This run uses the ASAP7 PDK with modified .lib files. The gates' delay, capacitance and power values were changed, so the results differ from those of the original ASAP7. The other PDK files (.lef, .gds, wire RC) are unchanged.

===== src/rtl/lsu_queue.sv =====
// lsu_queue: in-order load/store queue that issues one access at a time to a RAM port
// and broadcasts load results with their RS tag over the CDB.
module lsu_queue #(
    parameter int DATA_W = 32,
    parameter int ADDR_W = 32,
    parameter int TAG_W = 4,
    parameter int DEPTH = 4,
    parameter int CNT_W = $clog2(DEPTH) + 1
) (
    input  logic              clk,
    input  logic              rst_n,
    input  logic              in_valid,
    output logic              in_ready,
    input  logic              in_op,
    input  logic [DATA_W-1:0] in_base,
    input  logic [DATA_W-1:0] in_offset,
    input  logic [DATA_W-1:0] in_wdata,
    input  logic [TAG_W-1:0]  in_tag,
    output logic              mem_rd,
    output logic              mem_wr,
    output logic [ADDR_W-1:0] mem_addr,
    output logic [DATA_W-1:0] mem_wdata,
    input  logic [DATA_W-1:0] mem_rdata,
    input  logic              mem_done,
    output logic              cdb_req,
    output logic [TAG_W-1:0]  cdb_tag,
    output logic [DATA_W-1:0] cdb_data,
    input  logic              cdb_grant,
    output logic [CNT_W-1:0]  count
);
    localparam int PTR_W = $clog2(DEPTH);

    typedef enum logic [1:0] {IDLE, ISSUE, WAIT, BCAST} state_t;

    state_t            state, stateNext;
    logic [PTR_W-1:0]  wrPtr, rdPtr;
    logic              opQ    [DEPTH];
    logic [ADDR_W-1:0] addrQ  [DEPTH];
    logic [DATA_W-1:0] wdataQ [DEPTH];
    logic [TAG_W-1:0]  tagQ   [DEPTH];
    logic [ADDR_W-1:0] addrHold;
    logic [DATA_W-1:0] wdataHold;
    logic              push, pop;
    logic [CNT_W-1:0]  countNext;

    assign in_ready  = count != CNT_W'(DEPTH);
    assign push      = in_valid && in_ready;
    assign pop       = (state == WAIT && mem_done && !opQ[rdPtr]) || (state == BCAST && cdb_grant);
    assign countNext = count + CNT_W'(push) - CNT_W'(pop);

    assign mem_rd    = state == ISSUE && opQ[rdPtr];
    assign mem_wr    = state == ISSUE && !opQ[rdPtr];
    assign mem_addr  = state == ISSUE ? addrQ[rdPtr] : addrHold;
    assign mem_wdata = state == ISSUE ? wdataQ[rdPtr] : wdataHold;
    assign cdb_req   = state == BCAST;

    // A pop always hands over to the next entry, including one pushed on the same edge.
    always_comb begin
        stateNext = state == IDLE ? (count != '0 ? ISSUE : IDLE)
                  : state == ISSUE ? WAIT
                  : pop ? (countNext != '0 ? ISSUE : IDLE)
                  : state == WAIT && mem_done ? BCAST
                  : state;
    end

    always_ff @(posedge clk) begin
        if (!rst_n) begin
            state     <= IDLE;
            wrPtr     <= '0;
            rdPtr     <= '0;
            count     <= '0;
            addrHold  <= '0;
            wdataHold <= '0;
            cdb_tag   <= '0;
            cdb_data  <= '0;
        end else begin
            state <= stateNext;
            count <= countNext;
            if (push) wrPtr <= wrPtr + PTR_W'(1);
            if (pop) rdPtr <= rdPtr + PTR_W'(1);
            if (state == ISSUE) begin
                addrHold  <= addrQ[rdPtr];
                wdataHold <= wdataQ[rdPtr];
            end
            if (state == WAIT && mem_done && opQ[rdPtr]) begin
                cdb_tag  <= tagQ[rdPtr];
                cdb_data <= mem_rdata;
            end
        end
    end

    always_ff @(posedge clk) begin
        if (rst_n && push) begin
            opQ[wrPtr]    <= in_op;
            addrQ[wrPtr]  <= ADDR_W'(in_base + in_offset);
            wdataQ[wrPtr] <= in_wdata;
            tagQ[wrPtr]   <= in_tag;
        end
    end
endmodule


===== config.mk =====
export PLATFORM = asap7
export DESIGN_NAME = lsu_queue
export DESIGN_NICKNAME = d
export VERILOG_FILES = /design/src/rtl/lsu_queue.sv
export SDC_FILE = /design/constraint.sdc
export NUM_CORES = 1
export LEC_CHECK = 0
export ABC_CLOCK_PERIOD_IN_PS = 260
export BC_NLDM_LIB_FILES = /design/modified/asap7sc7p5t_AO_RVT_FF_nldm_211120.lib /design/modified/asap7sc7p5t_INVBUF_RVT_FF_nldm_220122.lib /design/modified/asap7sc7p5t_OA_RVT_FF_nldm_211120.lib /design/modified/asap7sc7p5t_SIMPLE_RVT_FF_nldm_211120.lib /design/modified/asap7sc7p5t_SEQ_RVT_FF_nldm_220123.lib
export BUFFER_PORTS_ARGS = -buffer_cell BUFx2_ASAP7_75t_R
export CAP_MARGIN = 20
export CORE_ASPECT_RATIO = 0.5
export CORE_UTILIZATION = 47
export CORNER = BC
export DETAILED_ROUTE_END_ITERATION = 10
export PLACE_DENSITY_LB_ADDON = 0.2
export SKIP_LAST_GASP = 1
export SLEW_MARGIN = 20
export SYNTH_ARGS = -nofsm -noshare
export SYNTH_HDL_FRONTEND = slang
export SYNTH_SLANG_ARGS = --single-unit

===== constraint.sdc =====
# times in ps, capacitances in fF
create_clock -name clk -period 260 [get_ports clk]
set_clock_uncertainty 20 [all_clocks]
set_input_delay 52 -clock clk [delete_from_list [all_inputs] [get_ports clk]]
set_output_delay 52 -clock clk [all_outputs]
set_load 0.5 [all_outputs]

===== asap7_excerpts/config.mk =====
# Some lines of asap7/config.mk
# A value set with ?= is a default, which the design's own settings replace.
export DONT_USE_CELLS          = *x1p*_ASAP7* *xp*_ASAP7*
export DONT_USE_CELLS          += SDF* ICG*
export IO_PLACER_H             ?= M4
export IO_PLACER_V             ?= M5
export MIN_ROUTING_LAYER       ?= M2
export MIN_CLK_ROUTING_LAYER   ?= M4
export MAX_ROUTING_LAYER       ?= M7

===== asap7_excerpts/tech.lef =====
# Some lines of asap7/lef/asap7_tech_1x_201209.lef
LAYER M1
  TYPE ROUTING ;
  DIRECTION VERTICAL ;
  PITCH 0.036 ;
  WIDTH 0.018 ;
END M1
LAYER M2
  TYPE ROUTING ;
  DIRECTION HORIZONTAL ;
  WIDTH 0.018 ;
  PITCH 0.045 0.036 ;
END M2
LAYER M3
  TYPE ROUTING ;
  DIRECTION VERTICAL ;
  PITCH 0.036 ;
  WIDTH 0.018 ;
END M3
LAYER M4
  TYPE ROUTING ;
  DIRECTION HORIZONTAL ;
  PITCH 0.048 ;
  WIDTH 0.024 ;
END M4
LAYER M5
  TYPE ROUTING ;
  DIRECTION VERTICAL ;
  PITCH 0.048 ;
  WIDTH 0.024 ;
END M5
LAYER M6
  TYPE ROUTING ;
  DIRECTION HORIZONTAL ;
  PITCH 0.064 ;
  WIDTH 0.032 ;
END M6
LAYER M7
  TYPE ROUTING ;
  DIRECTION VERTICAL ;
  PITCH 0.064 ;
  WIDTH 0.032 ;
  TYPE ROUTING ;
  DIRECTION VERTICAL ;
END M7
# Some lines of asap7/lef/asap7sc7p5t_28_R_1x_220121a.lef
SITE asap7sc7p5t
  CLASS CORE ;
  SIZE 0.054 BY 0.270 ;
END asap7sc7p5t

===== asap7_excerpts/setRC.tcl =====
# Some lines of asap7/setRC.tcl
# Resistance in kohm and capacitance in fF, per um of wire. Final timing uses extracted values instead.
set_layer_rc -layer M2 -resistance 4.62311E-02 -capacitance 1.84542E-01
set_layer_rc -layer M3 -resistance 3.63251E-02 -capacitance 1.53955E-01
set_layer_rc -layer M4 -resistance 2.03083E-02 -capacitance 1.89434E-01
set_layer_rc -layer M5 -resistance 1.93005E-02 -capacitance 1.71593E-01
set_layer_rc -layer M6 -resistance 1.18619E-02 -capacitance 1.76146E-01
set_layer_rc -layer M7 -resistance 1.25311E-02 -capacitance 1.47030E-01
set_wire_rc -signal -resistance 3.23151E-02 -capacitance 1.73323E-01
set_wire_rc -clock -resistance 5.13971E-02 -capacitance 1.44549E-01

===== asap7_excerpts/modified/cells.lib =====
/* Modified .lib (not the original ASAP7 values) */
/* An excerpt, not the whole library; the values are the modified ones that the flow read. Cells:
   for some kinds of gate, the type with the most instances after synthesis (run 1). Some cells of
   the worst setup path after layout (run 1) are included. Delay tables are given for some arcs of
   that path, cut to the rows and columns near its slews and loads. Where several tables fit an
   arc's edges, the slowest sets its delay; tables that set no delay on this path are left out. The
   other tables are samples, cut to their first index points. All files have the units and
   conditions of the first. Everything else is left out. */
/* /design/modified/asap7sc7p5t_AO_RVT_FF_nldm_211120.lib (modified) */
library (asap7sc7p5t_AO_RVT_FF_nldm_211120) {
  delay_model : table_lookup;
  capacitive_load_unit (1,ff);
  leakage_power_unit : "1pW";
  time_unit : "1ps";
  voltage_unit : "1V";
  input_threshold_pct_fall : 50;
  input_threshold_pct_rise : 50;
  nom_voltage : 0.77;
  output_threshold_pct_fall : 50;
  output_threshold_pct_rise : 50;
  slew_lower_threshold_pct_fall : 10;
  slew_lower_threshold_pct_rise : 10;
  slew_upper_threshold_pct_fall : 90;
  slew_upper_threshold_pct_rise : 90;
  lu_table_template (delay_template_7x7_x1) {
    variable_1 : input_net_transition;
    variable_2 : total_output_net_capacitance;
  }
  power_lut_template (power_template_7x7_x1) {
    variable_1 : input_transition_time;
    variable_2 : total_output_net_capacitance;
  }
  cell (AO21x1_ASAP7_75t_R) {
    area : 0.08748;
    leakage_power () {
      value : 171.412;
    }
    pin (Y) {
      direction : output;
      function : "(A1 * A2) + (B)";
      internal_power () {
        related_pin : "B";
        when : "(!A1 * !A2)";
        rise_power (power_template_7x7_x1) {
          index_1 ("5, 10, 20");
          index_2 ("0.72, 1.44, 2.88");
          values ( \
            "0.137019, 0.143465, 0.149056", \
            "0.13044, 0.135744, 0.14153", \
            "0.126588, 0.131396, 0.137507" \
          );
        }
      }
    }
    pin (A1) {
      direction : input;
      capacitance : 0.551807;
    }
    pin (A2) {
      direction : input;
      capacitance : 0.564414;
    }
    pin (B) {
      direction : input;
      capacitance : 0.564672;
    }
  }
  cell (AOI21x1_ASAP7_75t_R) {
    area : 0.11664;
    pin (Y) {
      direction : output;
      function : "(!A1 * !B) + (!A2 * !B)";
      timing () {
        related_pin : "B";
        timing_sense : negative_unate;
        timing_type : combinational;
        when : "(A1 * !A2)";
        cell_rise (delay_template_7x7_x1) {
          index_1 ("5, 10");
          index_2 ("0.36, 0.72, 1.44");
          values ( \
            "4.01517, 4.62029, 5.77688", \
            "4.91052, 5.5172, 6.68719" \
          );
        }
      }
    }
    pin (A1) {
      direction : input;
      capacitance : 1.10341;
    }
    pin (A2) {
      direction : input;
      capacitance : 0.969895;
    }
    pin (B) {
      direction : input;
      capacitance : 1.10504;
    }
  }
}
/* /design/modified/asap7sc7p5t_INVBUF_RVT_FF_nldm_220122.lib (modified) */
library (asap7sc7p5t_INVBUF_RVT_FF_nldm_211120) {
  lu_table_template (delay_template_7x7_x1) {
    variable_1 : input_net_transition;
    variable_2 : total_output_net_capacitance;
  }
  cell (BUFx12f_ASAP7_75t_R) {
    area : 0.26244;
    pin (Y) {
      direction : output;
      function : "A";
      timing () {
        related_pin : "A";
        timing_sense : positive_unate;
        timing_type : combinational;
        cell_fall (delay_template_7x7_x1) {
          index_1 ("5, 10, 20, 40");
          index_2 ("5.76, 11.52, 23.04");
          values ( \
            "9.92412, 11.3391, 13.6999", \
            "11.2224, 12.6384, 15.0172", \
            "13.6604, 15.0874, 17.4802", \
            "17.1917, 18.6918, 21.1638" \
          );
        }
      }
    }
    pin (A) {
      direction : input;
      capacitance : 2.28954;
    }
  }
  cell (BUFx2_ASAP7_75t_R) {
    area : 0.0729;
    leakage_power () {
      value : 220.056;
    }
    pin (Y) {
      direction : output;
      function : "A";
    }
    pin (A) {
      direction : input;
      capacitance : 0.507797;
    }
  }
  cell (BUFx6f_ASAP7_75t_R) {
    area : 0.1458;
    pin (Y) {
      direction : output;
      function : "A";
      timing () {
        related_pin : "A";
        timing_sense : positive_unate;
        timing_type : combinational;
        cell_fall (delay_template_7x7_x1) {
          index_1 ("10, 20");
          index_2 ("11.52, 23.04");
          values ( \
            "14.3735, 18.3037", \
            "16.844, 20.772" \
          );
        }
      }
    }
    pin (A) {
      direction : input;
      capacitance : 1.17318;
    }
  }
  cell (INVx1_ASAP7_75t_R) {
    area : 0.04374;
    leakage_power () {
      value : 77.9527;
    }
    pin (Y) {
      direction : output;
      function : "!A";
      timing () {
        related_pin : "A";
        timing_sense : negative_unate;
        timing_type : combinational;
        cell_fall (delay_template_7x7_x1) {
          index_1 ("5, 10");
          index_2 ("0.72, 1.44");
          values ( \
            "3.37936, 4.59273", \
            "4.25551, 5.71443" \
          );
        }
      }
    }
    pin (A) {
      direction : input;
      capacitance : 0.499113;
    }
  }
}
/* /design/modified/asap7sc7p5t_OA_RVT_FF_nldm_211120.lib (modified) */
library (asap7sc7p5t_OA_RVT_FF_nldm_211120) {
  lu_table_template (delay_template_7x7_x1) {
    variable_1 : input_net_transition;
    variable_2 : total_output_net_capacitance;
  }
  cell (OA211x2_ASAP7_75t_R) {
    area : 0.11664;
    leakage_power () {
      value : 204.358;
    }
    pin (Y) {
      direction : output;
      function : "(A1 * B * C) + (A2 * B * C)";
      timing () {
        related_pin : "B";
        timing_sense : positive_unate;
        timing_type : combinational;
        when : "(A1 * A2 * C)";
        cell_fall (delay_template_7x7_x1) {
          index_1 ("5, 10");
          index_2 ("1.44, 2.88");
          values ( \
            "17.3882, 19.3459", \
            "18.4651, 20.4205" \
          );
        }
      }
    }
    pin (A1) {
      direction : input;
      capacitance : 0.400463;
    }
    pin (A2) {
      direction : input;
      capacitance : 0.42211;
    }
    pin (B) {
      direction : input;
      capacitance : 0.323393;
    }
    pin (C) {
      direction : input;
      capacitance : 0.330973;
    }
  }
}
/* /design/modified/asap7sc7p5t_SIMPLE_RVT_FF_nldm_211120.lib (modified) */
library (asap7sc7p5t_SIMPLE_RVT_FF_nldm_250407) {
  lu_table_template (delay_template_7x7) {
    variable_1 : input_net_transition;
    variable_2 : total_output_net_capacitance;
  }
  power_lut_template (power_template_7x7) {
    variable_1 : input_transition_time;
    variable_2 : total_output_net_capacitance;
  }
  cell (AND2x2_ASAP7_75t_R) {
    area : 0.08748;
    cell_leakage_power : 213.851;
    leakage_power () {
      value : 213.851;
    }
    pin (Y) {
      direction : output;
      function : "(A * B)";
      timing () {
        related_pin : "A";
        timing_sense : positive_unate;
        timing_type : combinational;
        cell_rise (delay_template_7x7) {
          index_1 ("5, 10");
          index_2 ("1.44, 2.88");
          values ( \
            "8.35609, 9.7869", \
            "8.91383, 10.3433" \
          );
        }
      }
      internal_power () {
        related_pin : "B";
        rise_power (power_template_7x7) {
          index_1 ("5, 10");
          index_2 ("1.44, 2.88");
          values ( \
            "0.421556, 0.435633", \
            "0.415182, 0.427487" \
          );
        }
      }
    }
    pin (A) {
      direction : input;
      capacitance : 0.62208;
    }
    pin (B) {
      direction : input;
      capacitance : 0.634712;
    }
  }
  cell (MAJx2_ASAP7_75t_R) {
    area : 0.13122;
    cell_leakage_power : 316.395;
    leakage_power () {
      value : 316.395;
    }
    pin (Y) {
      direction : output;
      function : "(A * B) + (A * C) + (B * C)";
      timing () {
        related_pin : "A";
        timing_sense : positive_unate;
        timing_type : combinational;
        cell_rise (delay_template_7x7) {
          index_1 ("5, 10, 20");
          index_2 ("1.44, 2.88, 5.76");
          values ( \
            "10.0475, 11.602, 14.2612", \
            "10.9207, 12.4728, 15.1256", \
            "12.6481, 14.1956, 16.8422" \
          );
        }
      }
    }
    pin (A) {
      direction : input;
      capacitance : 0.514869;
    }
    pin (B) {
      direction : input;
      capacitance : 0.975546;
    }
    pin (C) {
      direction : input;
      capacitance : 0.840107;
    }
  }
  cell (NAND2x1_ASAP7_75t_R) {
    area : 0.08748;
    cell_leakage_power : 162.841;
    leakage_power () {
      value : 162.841;
    }
    pin (Y) {
      direction : output;
      function : "(!A) + (!B)";
      timing () {
        related_pin : "B";
        timing_sense : negative_unate;
        timing_type : combinational;
        cell_rise (delay_template_7x7) {
          index_1 ("10, 20");
          index_2 ("0.72, 1.44");
          values ( \
            "4.05801, 5.15652", \
            "5.22402, 6.6768" \
          );
        }
      }
    }
    pin (A) {
      direction : input;
      capacitance : 1.0574;
    }
    pin (B) {
      direction : input;
      capacitance : 1.05894;
    }
  }
  cell (NOR2x1_ASAP7_75t_R) {
    area : 0.08748;
    cell_leakage_power : 78.9014;
    leakage_power () {
      value : 78.9014;
    }
    pin (Y) {
      direction : output;
      function : "(!A * !B)";
      timing () {
        related_pin : "A";
        timing_sense : negative_unate;
        timing_type : combinational;
        cell_rise (delay_template_7x7) {
          index_1 ("5, 10");
          index_2 ("0.72, 1.44, 2.88");
          values ( \
            "4.32459, 5.52863, 7.88357", \
            "5.10138, 6.34385, 8.71057" \
          );
        }
      }
    }
    pin (A) {
      direction : input;
      capacitance : 0.99139;
    }
    pin (B) {
      direction : input;
      capacitance : 1.00481;
    }
  }
  cell (OR3x1_ASAP7_75t_R) {
    area : 0.08748;
    cell_leakage_power : 89.5522;
    leakage_power () {
      value : 89.5522;
    }
    pin (Y) {
      direction : output;
      function : "(A) + (B) + (C)";
      timing () {
        related_pin : "A";
        timing_sense : positive_unate;
        timing_type : combinational;
        cell_rise (delay_template_7x7) {
          index_1 ("5, 10, 20");
          index_2 ("0.72, 1.44");
          values ( \
            "7.48915, 9.04958", \
            "8.54415, 10.1066", \
            "9.9852, 11.5701" \
          );
        }
      }
    }
    pin (A) {
      direction : input;
      capacitance : 0.627547;
    }
    pin (B) {
      direction : input;
      capacitance : 0.58866;
    }
    pin (C) {
      direction : input;
      capacitance : 0.620417;
    }
  }
  cell (XOR2x2_ASAP7_75t_R) {
    area : 0.16038;
    cell_leakage_power : 335.944;
    leakage_power () {
      value : 335.944;
    }
    pin (Y) {
      direction : output;
      function : "(A * !B) + (!A * B)";
      timing () {
        related_pin : "A";
        timing_sense : non_unate;
        timing_type : combinational;
        cell_rise (delay_template_7x7) {
          index_1 ("5, 10");
          index_2 ("1.44, 2.88");
          values ( \
            "13.1437, 14.6147", \
            "13.9786, 15.452" \
          );
        }
      }
    }
    pin (A) {
      direction : input;
      capacitance : 0.906202;
    }
    pin (B) {
      direction : input;
      capacitance : 0.984383;
    }
  }
}
/* /design/modified/asap7sc7p5t_SEQ_RVT_FF_nldm_220123.lib (modified) */
library (asap7sc7p5t_SEQ_RVT_FF_nldm_220123) {
  lu_table_template (delay_template_7x7) {
    variable_1 : input_net_transition;
    variable_2 : total_output_net_capacitance;
  }
  power_lut_template (passive_power_template_7x1) {
    variable_1 : input_transition_time;
  }
  cell (DFFHQNx1_ASAP7_75t_R) {
    area : 0.2916;
    leakage_power () {
      value : 290.847;
    }
    pin (QN) {
      direction : output;
      function : "IQN";
    }
    pin (CLK) {
      direction : input;
      capacitance : 0.568991;
      internal_power () {
        when : "(!D * !QN)";
        fall_power (passive_power_template_7x1) {
          index_1 ("5, 10, 20");
          values ( \
            "0.905123, 0.897817, 0.891314" \
          );
        }
      }
    }
    pin (D) {
      direction : input;
      capacitance : 0.677272;
    }
    ff (IQN,IQNN) {
      clocked_on : "CLK";
      next_state : "!D";
    }
  }
  cell (DFFHQNx2_ASAP7_75t_R) {
    area : 0.30618;
    pin (QN) {
      direction : output;
      function : "IQN";
      timing () {
        related_pin : "CLK";
        timing_sense : non_unate;
        timing_type : rising_edge;
        cell_fall (delay_template_7x7) {
          index_1 ("5, 10, 20, 40");
          index_2 ("1.44, 2.88");
          values ( \
            "27.5367, 30.3561", \
            "28.6031, 31.4207", \
            "30.4897, 33.3069", \
            "33.2188, 36.0337" \
          );
        }
      }
    }
    pin (CLK) {
      direction : input;
      capacitance : 0.568935;
    }
    pin (D) {
      direction : input;
      capacitance : 0.677493;
    }
    ff (IQN,IQNN) {
      clocked_on : "CLK";
      next_state : "!D";
    }
  }
}

The following results are with the modified .lib, not the original.
Use of the excerpt's cells after synthesis (run 1).
Instances and area: DFFHQNx1 (number 387, area of all instances 112.849 um2); AND2x2 (number 281, area of all instances 24.582 um2); AO21x1 (number 256, area of all instances 22.395 um2); NAND2x1 (number 197, area of all instances 17.234 um2); INVx1 (number 191, area of all instances 8.354 um2); BUFx2 (number 190, area of all instances 13.851 um2); OA211x2 (number 182, area of all instances 21.228 um2); NOR2x1 (number 129, area of all instances 11.285 um2); AOI21x1 (number 106, area of all instances 12.364 um2); XOR2x2 (number 37, area of all instances 5.934 um2); MAJx2 (number 37, area of all instances 4.855 um2); OR3x1 (number 28, area of all instances 2.449 um2); BUFx6f (number 2, area of all instances 0.292 um2); types not in the excerpt (21) (number 208, area of all instances 24.130 um2); all cells (number 2231, area of all instances 281.802 um2).

Worst setup path after layout (run 1), arc by arc. Loads are pin plus wire capacitance. Wire resistance can move a delay away from a plain table lookup.

Kind: register -> output. Clock arrival at the launching flip-flop: 53.4 ps.

Arcs: DFFHQNx2 (arc CLK->QN, edges rise->fall, wire delay to the input 0.0 ps, input slew 11.0 ps, fanout 2, load capacitance 2.46 fF, arc delay 30.7 ps, arrival at the output 84.1 ps); BUFx6f (arc A->Y, edges fall->fall, wire delay to the input 0.2 ps, input slew 13.5 ps, fanout 9, load capacitance 13.21 fF, arc delay 13.9 ps, arrival at the output 98.2 ps); BUFx12f (arc A->Y, edges fall->fall, wire delay to the input 3.4 ps, input slew 16.8 ps, fanout 5, load capacitance 7.52 fF, arc delay 13.1 ps, arrival at the output 114.7 ps); BUFx12f (arc A->Y, edges fall->fall, wire delay to the input 0.5 ps, input slew 6.6 ps, fanout 18, load capacitance 15.40 fF, arc delay 11.3 ps, arrival at the output 126.6 ps); NAND2x1 (arc B->Y, edges fall->rise, wire delay to the input 3.3 ps, input slew 14.1 ps, fanout 1, load capacitance 0.43 fF, arc delay 4.0 ps, arrival at the output 134.0 ps); OA211x2 (arc C->Y, edges rise->rise, wire delay to the input 0.0 ps, input slew 5.2 ps, fanout 1, load capacitance 0.56 fF, arc delay 12.5 ps, arrival at the output 146.6 ps); INVx1 (arc A->Y, edges rise->fall, wire delay to the input 0.0 ps, input slew 5.2 ps, fanout 1, load capacitance 0.47 fF, arc delay 3.0 ps, arrival at the output 149.6 ps); OA211x2 (arc B->Y, edges fall->fall, wire delay to the input 0.0 ps, input slew 3.0 ps, fanout 1, load capacitance 1.64 fF, arc delay 17.2 ps, arrival at the output 166.8 ps); AOI21x1 (arc B->Y, edges fall->rise, wire delay to the input 0.2 ps, input slew 8.1 ps, fanout 2, load capacitance 1.36 fF, arc delay 6.2 ps, arrival at the output 173.2 ps); BUFx2 (arc A->Y, edges rise->rise, wire delay to the input 0.1 ps, input slew 10.8 ps, fanout 1, load capacitance 0.79 fF, arc delay 11.0 ps, arrival at the output 184.2 ps).

Data arrival time: 184.3 ps. Required time: 188.0 ps. Path slack: 3.7 ps.

The following results are with the modified .lib, not the original.
==> results.ini, run 1 <==
[status]
status = finished clean

[power]
peakVddDrop_mv = 14.0
power_density_nw_per_um2 = 34900
leakagePower_nw = 463
power_w = 0.0111

[clock_tree]
cts_buffers = 22
cts_tree = built
clockBufferDepth = 3
clkTransAtPathRegs_ps = 13
htree_levels = 1
root_buffer = BUFx8
clock_latency_ps = 56
clock_sinks = 387

[logic_synthesis]
ys_seq_area_share_pct = 40.0
yosysWarnings = 1
synth_area_um2 = 282
synthArstFlopShare_pct = 0
syn_nets = 2370
ys_ff_latch = 387
synthDistinctLibCells = 34
synthXorXnorAreaFrac_pct = 3.70
synth_ff_type = DFFHQNx1
syn_area_per_cell_um2 = 0.126
synth_comb_area_leader = compound AO/OA/AOI/OAI gates
synth_compound_area_share_pct = 24.2
synthAdderAreaFrac_pct = 1.80
synthCells = 2231
synth-simple-area-share_pct = 22.2

[critical_path]
worstPathMaxFanout = 18
crit_arrival_ps = 184
critPathKind = reg2out
slowest_stage = DFFHQNx2
crit_chain = BUFx6f > BUFx12f > BUFx12f > NAND2x1 > OA211x2 > INVx1 > OA211x2 > AOI21x1 > BUFx2
reg2reg_slack_ps = 56
setup.worst_path.start_class = register
cp_data_required_time_ps = 188
slowest_delay_ps = 31
end_kind = primary output

[sta]
slew_headroom_pct = 59.1
period_needed_ps = 256
min_period_over_period_pct = 98.6
hold_violations = 0
worstMarginPinSlew_ps = 131
slew_viol_final = 0
setup_viol = 0
max_freq_ghz = 3.90
rsz0062_at_grt = true

[global_routing]
grt_overflow_total = 0
grt_usage_pct = 9.38
grt_pass1_vias = 17992
grt_pass1_wl_um = 8820
grt_max_degree = 106

[placed_design]
numPortBuffers = 244
gp_congestion = 0.545
post_dp_cell_area_um2 = 296
hpwl_um = 3850

[detailed_routing]
dr_total_vias = 19318
wl_per_cell_um = 2.11
route.m4.wl_um = 299
drt-m2-wl_um = 2420
antenna_left = 0
routed_via_density = 7.15
wl_m3_um = 2770
drtPass1Iterations = 3
wl_um = 5690
drc = 0
drt_iter0_drc = 421

[job]
maxCapViolCount = 0

[cells_and_area]
final_cell_area_um2 = 319
nets = 2670
diodes = 0
areaGrowthSynthToFinish_pct = 13.3
final_layout_size_suffix_gt1_share_pct = 46.8

[die]
design.core.area_um2 = 588
die_h_um = 19.3
io_pins = 245
rows = 63
start_util_pct = 47.9
die_w_um = 36.6
fp.dieArea_um2 = 707

[worst_hold_path]
worstHoldPathType = in2reg

[flip-flops by register name, indices dropped and copies added, names as in the netlist, named ones only]
name / flops
wdataHold: 32
opQ: 4
count: 3
state: 2
wrPtr: 2
cdb_data: 32
addrQ: 128
cdb_tag: 4
wdataQ: 128
rdPtr: 2
addrHold: 32
tagQ: 16
[per-layer routing]
layer  vias up  track usage, %  share of wire, %
M1        7929               -                 -
M2       10461            22.0                43
M3         715            20.0                49
M4         213            1.50               5.3
M5           0            1.81               3.5
M6           0               0                 0
M7           -               0                 0
[final cells by class]
type	count	area, µm²
clock buffers	32	8.08
clock inverters	3	0.554
fillers	3140	268
inverters	191	8.37
multi-input cells	1461	147
flip-flops and latches	387	113
well taps	158	4.61
repair buffers	468	38.3
[where the power goes]
| group | switching [W] | leakage, nW | internal, W |
|---|---|---|---|
| logic | 0.00164 | 329 | 0.00255 |
| clock network | 0.000823 | 20.9 | 0.000811 |
| registers | 0.000507 | 113 | 0.00481 |
| total | 0.00297 | 463 | 0.00817 |
[Yosys cell counts, types with 3 or more instances]
cell type | instances | area share, %
OA21x2 | 83 | 3.0
AO21x1 | 256 | 7.9
OAI21x1 | 6 | 0.25
OR4x2 | 8 | 0.33
AND2x2 | 281 | 8.7
AOI22x1 | 4 | 0.21
XNOR2x2 | 28 | 1.6
OR3x1 | 28 | 0.87
AND4x1 | 14 | 0.51
NOR2x1 | 129 | 4.0
OA211x2 | 182 | 7.5
XOR2x2 | 37 | 2.1
INVx1 | 191 | 3.0
AO211x2 | 3 | 0.25
BUFx2 | 190 | 4.9
AOI21x1 | 106 | 4.4
MAJx2 | 37 | 1.7
OR4x1 | 6 | 0.22
AO221x1 | 3 | 0.16
DFFHQNx1 | 387 | 40
AND3x1 | 22 | 0.68
OR2x2 | 16 | 0.50
NAND2x1 | 197 | 6.1
[worst max-delay path, delay by kind of cell (launching register included)]
kind,cells,cell delay (ps)
flops,1,31
buf+inv,5,52
simple gates,1,4
compound gates,3,36
[stage by stage]
| stage | utilization [%] | setup WS (ps) | setup TNS (ps) | std cells | hold WS, ps |
|---|---|---|---|---|---|
| after floorplan | - | 33.5 | 0 | 2231 | 5.86 |
| after global placement | 50.4 | 20.1 | 0 | 2497 | 6.54 |
| after detailed placement | 50.4 | 19.0 | 0 | 2497 | 6.87 |
| after CTS | 53.8 | -0.780 | -1.70 | 2684 | 0.0114 |
| after global routing | 54.3 | -4.13 | -54.3 | 2700 | 1.02 |
| final | 54.3 | 3.69 | 0 | 2700 | 4.34 |
[logic make-up after synthesis]
kind of cell	Yosys count
simple gates	707
compound gates	651
flops	387
buf+inv	383
xor+xnor	65
fa+ha+maj	38
[what timing repair did]
action | 4_1_cts | 5_1_grt
hold buffers | 149 | 1
endpoints found under the hold margin | 202 | 1
cloned | 0 | 5
setup buffers | 3 | 11
resized for setup | 3 | 32
endpoints found under the setup margin | 65 | 57
pin swaps | 0 | 9
[final timing paths]
| path | startpoint | endpoint | cells past startpoint |
|---|---|---|---|
| max | register | mem_addr[4] | 9 |
| min | in_base[7] | addrQ[0][7]$_DFFE_PP_ | 4 |
| max reg2reg | register | cdb_data[20]$_SDFFE_PN0P_ | 9 |
| min reg2reg | addrQ[1][31]$_DFFE_PP_ | addrQ[1][31]$_DFFE_PP_ | 2 |
[placed cells by master, fill, tap and decap left out, drive strengths merged]
cell type,n
BUF,500
DFFHQN,387
AND2,281
AO21,256
NAND2,197
INV,193
OA211,182
NOR2,129
AOI21,106
OA21,83
XOR2,37
MAJ,37
XNOR2,28
OR3,28
AND3,22
OR2,16
AND4,15
OR4,14
OAI21,6
AOI22,4
AO221,3
AO211,3
NAND3,2
AND5,2
AO31,2
AO32,2
OA31,2
OR5,1
AOI211,1
OA22,1
FA,1
CKINVDC,1
Power figures use the tool's default switching activity.
==> run 2: changes to the inputs <==
- SETUP_SLACK_MARGIN: unset -> 30.0
The following results are with the modified .lib, not the original.
==> run 2 against run 1 <==
Effect of this change:
- first-iteration DRC count fell by 5.2%
- maximum frequency decreased by 1.3%
- hold slack got worse by 0.10 ps
- largest power group unchanged
- flip-flop and latch count is the same
- wire length grew 2.7%
- global-route usage increased by 0.20 points
==> results.ini, run 2 (synthesis gave the netlist of run 1 again) <==
[clock_tree]
clock_latency_ps = 55
root_buffer = BUFx8
cts_tree = built
cts_buffers = 22
clkTransAtPathRegs_ps = 14
clockBufferDepth = 3
clock_sinks = 387
htree_levels = 1

[detailed_routing]
wl_m3_um = 2840
drc = 0
route.m4.wl_um = 338
drt-m2-wl_um = 2460
drtPass1Iterations = 3
antenna_left = 0
dr_total_vias = 19587
routed_via_density = 7.17
wl_per_cell_um = 2.14
wl_um = 5850
drt_iter0_drc = 399

[power]
power_density_nw_per_um2 = 35000
leakagePower_nw = 482
peakVddDrop_mv = 14.9
power_w = 0.0114

[die]
design.core.area_um2 = 588
fp.dieArea_um2 = 707
rows = 63
die_h_um = 19.3
die_w_um = 36.6
io_pins = 245
start_util_pct = 47.9

[status]
status = finished clean

[critical_path]
crit_arrival_ps = 188
end_kind = primary output
critPathKind = reg2out
cp_num_buf_inv = 6
setup.worst_path.start_class = register
worstPathMaxFanout = 9
crit_chain = BUFx6f > BUFx6f > BUFx12f > BUFx12f > NAND2x1 > OA211x2 > INVx1 > OA211x2 > AOI21x1 > BUFx3
slowest_stage = DFFHQNx2
cp_data_required_time_ps = 188
cp_top_family = buffers and inverters
slowest_delay_ps = 30

[sta]
slew_headroom_pct = 60.6
slew_viol_final = 0
worstMarginPinSlew_ps = 126
setup_ws_ps = 0.317
min_period_over_period_pct = 99.9
hold_violations = 0
period_needed_ps = 260
setup_viol = 0
rsz0062_at_grt = true
max_freq_ghz = 3.85

[global_routing]
grt_max_degree = 106
grt_pass1_wl_um = 8980
grt_usage_pct = 9.58
grt_pass1_vias = 18185
grt_overflow_total = 0

[cells_and_area]
final_util_pct = 55.2
reg_top3 = addrQ (128), wdataQ (128)
layout_commonest_cell = DFFHQNx1
regArea_um2 = 113
final_cells = 2732
most-common-layout-cells = 384 x DFFHQNx1, 371 x BUFx2, 280 x AND2x2, 256 x AO21x1, 195 x NAND2x1
diodes = 0
fillCellCount = 3137
multi_input_area_um2 = 147
final_layout_size_suffix_gt1_share_pct = 47.6
nets = 2702
areaGrowthSynthToFinish_pct = 15.1

[placed_design]
gp_congestion = 0.545
dp_slack_ps = 19.0
placedCellCount = 2497
numPortBuffers = 244
hpwl_um = 3850

[job]
maxCapViolCount = 0

[worst_hold_path]
worstHoldPathType = in2reg
worstHoldStart = in_base[14]

-- run 2: cell count changes in the layout (fill, tap and decap cells not counted), moves of 2 or more --
| cell | change |
|---|---|
| BUFx12f | +8 |
| BUFx3 | +38 |
| BUFx2 | -22 |
| BUFx6f | +2 |
| BUFx4f | +7 |
-- run 2: per-stage QoR --
stage	TNS (ps)	cell area, µm²	hold WS, ps
floorplan	0	282	5.86
global placement	0	296	6.54
detailed placement	0	296	6.87
CTS	0	321	0.0114
global route	-297	324	1.02
finish	0	324	4.24
-- run 2: power breakdown --
part / total [W] / switching (W) / internal [W]
registers: 0.00532 / 0.000505 / 0.00481
logic: 0.00441 / 0.00169 / 0.00272
clock network: 0.00163 / 0.000822 / 0.000811
total: 0.0114 / 0.00302 / 0.00835
-- run 2: worst register-to-register path, stage by stage, from the launching register on --
cell      delay [ps]
DFFHQNx2          30
BUFx6f            13
BUFx3             13
INVx4              7
BUFx12f           11
OA211x2           17
NOR2x2             8
BUFx3             11
OR3x1             21
BUFx6f            19
NAND2x1           20
OA211x2           13
-- run 2: metal layers --
metal | track usage, % | share of wire [%]
M4 | 1.50 | 5.8
M2 | 22.5 | 42
M6 | 0 | 0
M7 | 0 | 0
M3 | 20.4 | 49
M5 | 1.89 | 3.4
-- run 2: timing repair --
item	CTS	global route
hold buffers	149	1
pin swaps	5	11
hold endpoints to repair	202	1
cloned	7	9
setup endpoints to repair	66	66
setup buffers	20	14
gates resized for setup	63	33
-- run 2: path summary, 6_finish.rpt --
| check | depth (start not counted) | end | slack (ps) |
|---|---|---|---|
| worst min register to register | 2 | addrQ[1][31]$_DFFE_PP_ | 8 |
| worst min-delay path | 4 | addrQ[3][14]$_DFFE_PP_ | 4 |
| worst max-delay path | 10 | mem_addr[6] | 0.3 |
| worst max register to register | 11 | cdb_data[20]$_SDFFE_PN0P_ | 50 |
-- run 2: layout make-up --
| class | count | area share [%] |
|---|---|---|
| multi-input combinational | 1461 | 45.2 |
| sequential | 387 | 34.8 |
| timing repair buffer | 500 | 13.3 |
| inverter | 191 | 2.59 |
| clock buffer | 32 | 2.49 |
| tap | 158 | 1.42 |
| clock inverter | 3 | 0.171 |
==> run 3: changes to the inputs <==
- CORE_ASPECT_RATIO: 0.5 -> 1.4
The following results are with the modified .lib, not the original.
==> run 3 against run 2 <==
Effect of this change:
- highest routed layer unchanged
- non-clock buffer count is 34 lower
- flip-flop and latch count stayed put
- global-route usage is 0.37 points higher
- hold slack worse by 1.2 ps
- maximum frequency is 0.57% lower
- cell count is 0.92% higher
- sequential share of layout area is 0.16 points higher
- register-to-register slack better by 8 ps
- final area is 0.47% lower
- the run now ends with negative setup slack unresolved
==> results.ini, run 3 (synthesis gave the netlist of run 1 again) <==
[sta]
worstMarginPinSlew_ps = 213
min_period_over_period_pct = 100
max_freq_ghz = 3.83
slew_viol_final = 0
rsz0062_at_grt = true
slew_headroom_pct = 33.4
period_needed_ps = 261
setup_viol = 5
hold_violations = 0
setup_ws_ps = -1.16

[power]
power_density_nw_per_um2 = 35300
leakagePower_nw = 468
peakVddDrop_mv = 15.1
p_int_w = 0.00837
swShare_pct = 26.6
p_comb_share_pct = 37.6
clkPwrFrac_pct = 15.7
p_sw_w = 0.00303
p_seq_share_pct = 46.7

[status]
status = finished, violations left
failed_checks = negative setup slack

[clock_tree]
root_buffer = BUFx8
clkTransAtPathRegs_ps = 11
clock_sinks = 387
htree_levels = 1
cts_tree = built
clock_latency_ps = 54
cts_buffers = 22
clockBufferDepth = 3

[die]
start_util_pct = 47.3
die_w_um = 22.7
fp.dieArea_um2 = 703
io_pins = 245
rows = 107
design.core.area_um2 = 596
die_h_um = 31.0

[cells_and_area]
final_util_pct = 54.2
nets = 2668
most-common-layout-cells = 385 x DFFHQNx1, 384 x BUFx2, 280 x AND2x2, 256 x AO21x1, 196 x NAND2x1
reg_top3 = addrQ (128), wdataQ (128)
layout_commonest_cell = DFFHQNx1
final_layout_size_suffix_gt1_share_pct = 46.9
final_cells = 2757
diodes = 0
areaGrowthSynthToFinish_pct = 14.5

[detailed_routing]
drt_iter0_drc = 360
wl_per_cell_um = 2.16
drc = 0
dr_total_vias = 19543
wl_um = 5960
routed_via_density = 7.09
antenna_left = 0
drtPass1Iterations = 4

[placed_design]
placedCellCount = 2547
numPortBuffers = 244
gp_congestion = 0.544
hpwl_um = 3960

[critical_path]
setup.worst_path.start_class = register
critPathKind = reg2out
end_kind = primary output
cp_data_required_time_ps = 188
worstReg2RegEnd = cdb_tag[1]$_SDFFE_PN0P_
crit_arrival_ps = 189
reg2reg_slack_ps = 58
worstPathMaxFanout = 39
reg2reg_depth = 9

[worst_hold_path]
worstHoldPathType = in2reg
worstHoldStart = mem_rdata[20]
whs_path_depth = 3
holdPathEnd = cdb_data[20]$_SDFFE_PN0P_

[global_routing]
grt_pass1_wl_um = 9290
grt_overflow_total = 0
grt_pass1_vias = 18599
grt_max_degree = 111
grt_usage_pct = 9.95

[job]
maxCapViolCount = 0

run 3: cell types whose count changed in the layout (fill, tap and decap cells not counted), moves of 2 or more:
cell,change
AND3x1,-2
AND3x2,+2
BUFx12f,-3
BUFx16f,+3
BUFx2,+13
BUFx3,-40
BUFx4f,-3
BUFx6f,-2
DFFHQNx2,-2
run 3: critical path: stages (launching register included):
cell and delay, ps:
DFFHQNx3 36, BUFx12f 13, BUFx6f 15, NAND2x1 7
OA211x2 13, INVx1 3, OA211x2 17, AOI21x1 6
BUFx2 10
run 3: power groups by stage:
stage          clock (W)  combinational, W  sequential (W)
2_1_floorplan          0           0.00343         0.00536
3_3_place_gp           0           0.00405         0.00542
3_5_place_dp           0           0.00409         0.00543
4_1_cts          0.00181           0.00426         0.00533
5_1_grt          0.00187           0.00451         0.00537
6_report         0.00179           0.00428         0.00533
run 3: metal layers:
layer	up-vias	wire, µm	GRT usage [%]
M7	-	0	0
M6	0	0	0
M5	0	131	1.68
M4	131	467	1.80
M3	850	3010	21.4
M2	10634	2350	23.2
M1	7928	-	-
run 3: repair_timing:
| item | 4_1_cts | 5_1_grt |
|---|---|---|
| setup buffers | 13 | 2 |
| hold buffers | 147 | 2 |
| cloned | 5 | 3 |
| endpoints found under the setup margin | 66 | 66 |
| pin swaps | 0 | 1 |
| hold endpoints to repair | 194 | 2 |
| resized for setup | 37 | 16 |
run 3: how the worst max path moves through the flow:
stage	end	cells after the start	start	slack (ps)
2_1_floorplan	addrQ[1][24]$_DFFE_PP_	12	in_base[0]	34
3_3_place_gp	addrQ[2][24]$_DFFE_PP_	11	in_base[0]	19
3_5_place_dp	addrQ[3][24]$_DFFE_PP_	11	in_base[0]	18
4_1_cts	mem_addr[27]	9	register	3
5_1_grt	mem_wdata[1]	8	register	-5
6_report	mem_wdata[20]	8	register	-1
run 3: metrics by stage:
| stage | cell area [µm²] | total power, W | hold WS, ps | TNS [ps] | setup WS, ps |
|---|---|---|---|---|---|
| 2_1_floorplan | 282 | 0.00879 | 5.86 | 0 | 33.5 |
| 3_3_place_gp | 297 | 0.00947 | 6.60 | 0 | 19.1 |
| 3_5_place_dp | 297 | 0.00952 | 6.44 | 0 | 18.3 |
| 4_1_cts | 321 | 0.0114 | 0.0234 | 0 | 2.96 |
| 5_1_grt | 323 | 0.0117 | 0.00936 | -199 | -5.01 |
| 6_report | 323 | 0.0114 | 3.08 | -3.63 | -1.16 |
run 3: final cells by class:
type | instances | area (µm²)
inverters | 191 | 8.38
clock inverters | 4 | 0.612
flip-flops and latches | 387 | 113
repair buffers | 466 | 38.6
multi-input cells | 1461 | 147
fillers | 3101 | 273
well taps | 214 | 6.24
clock buffers | 34 | 9.42
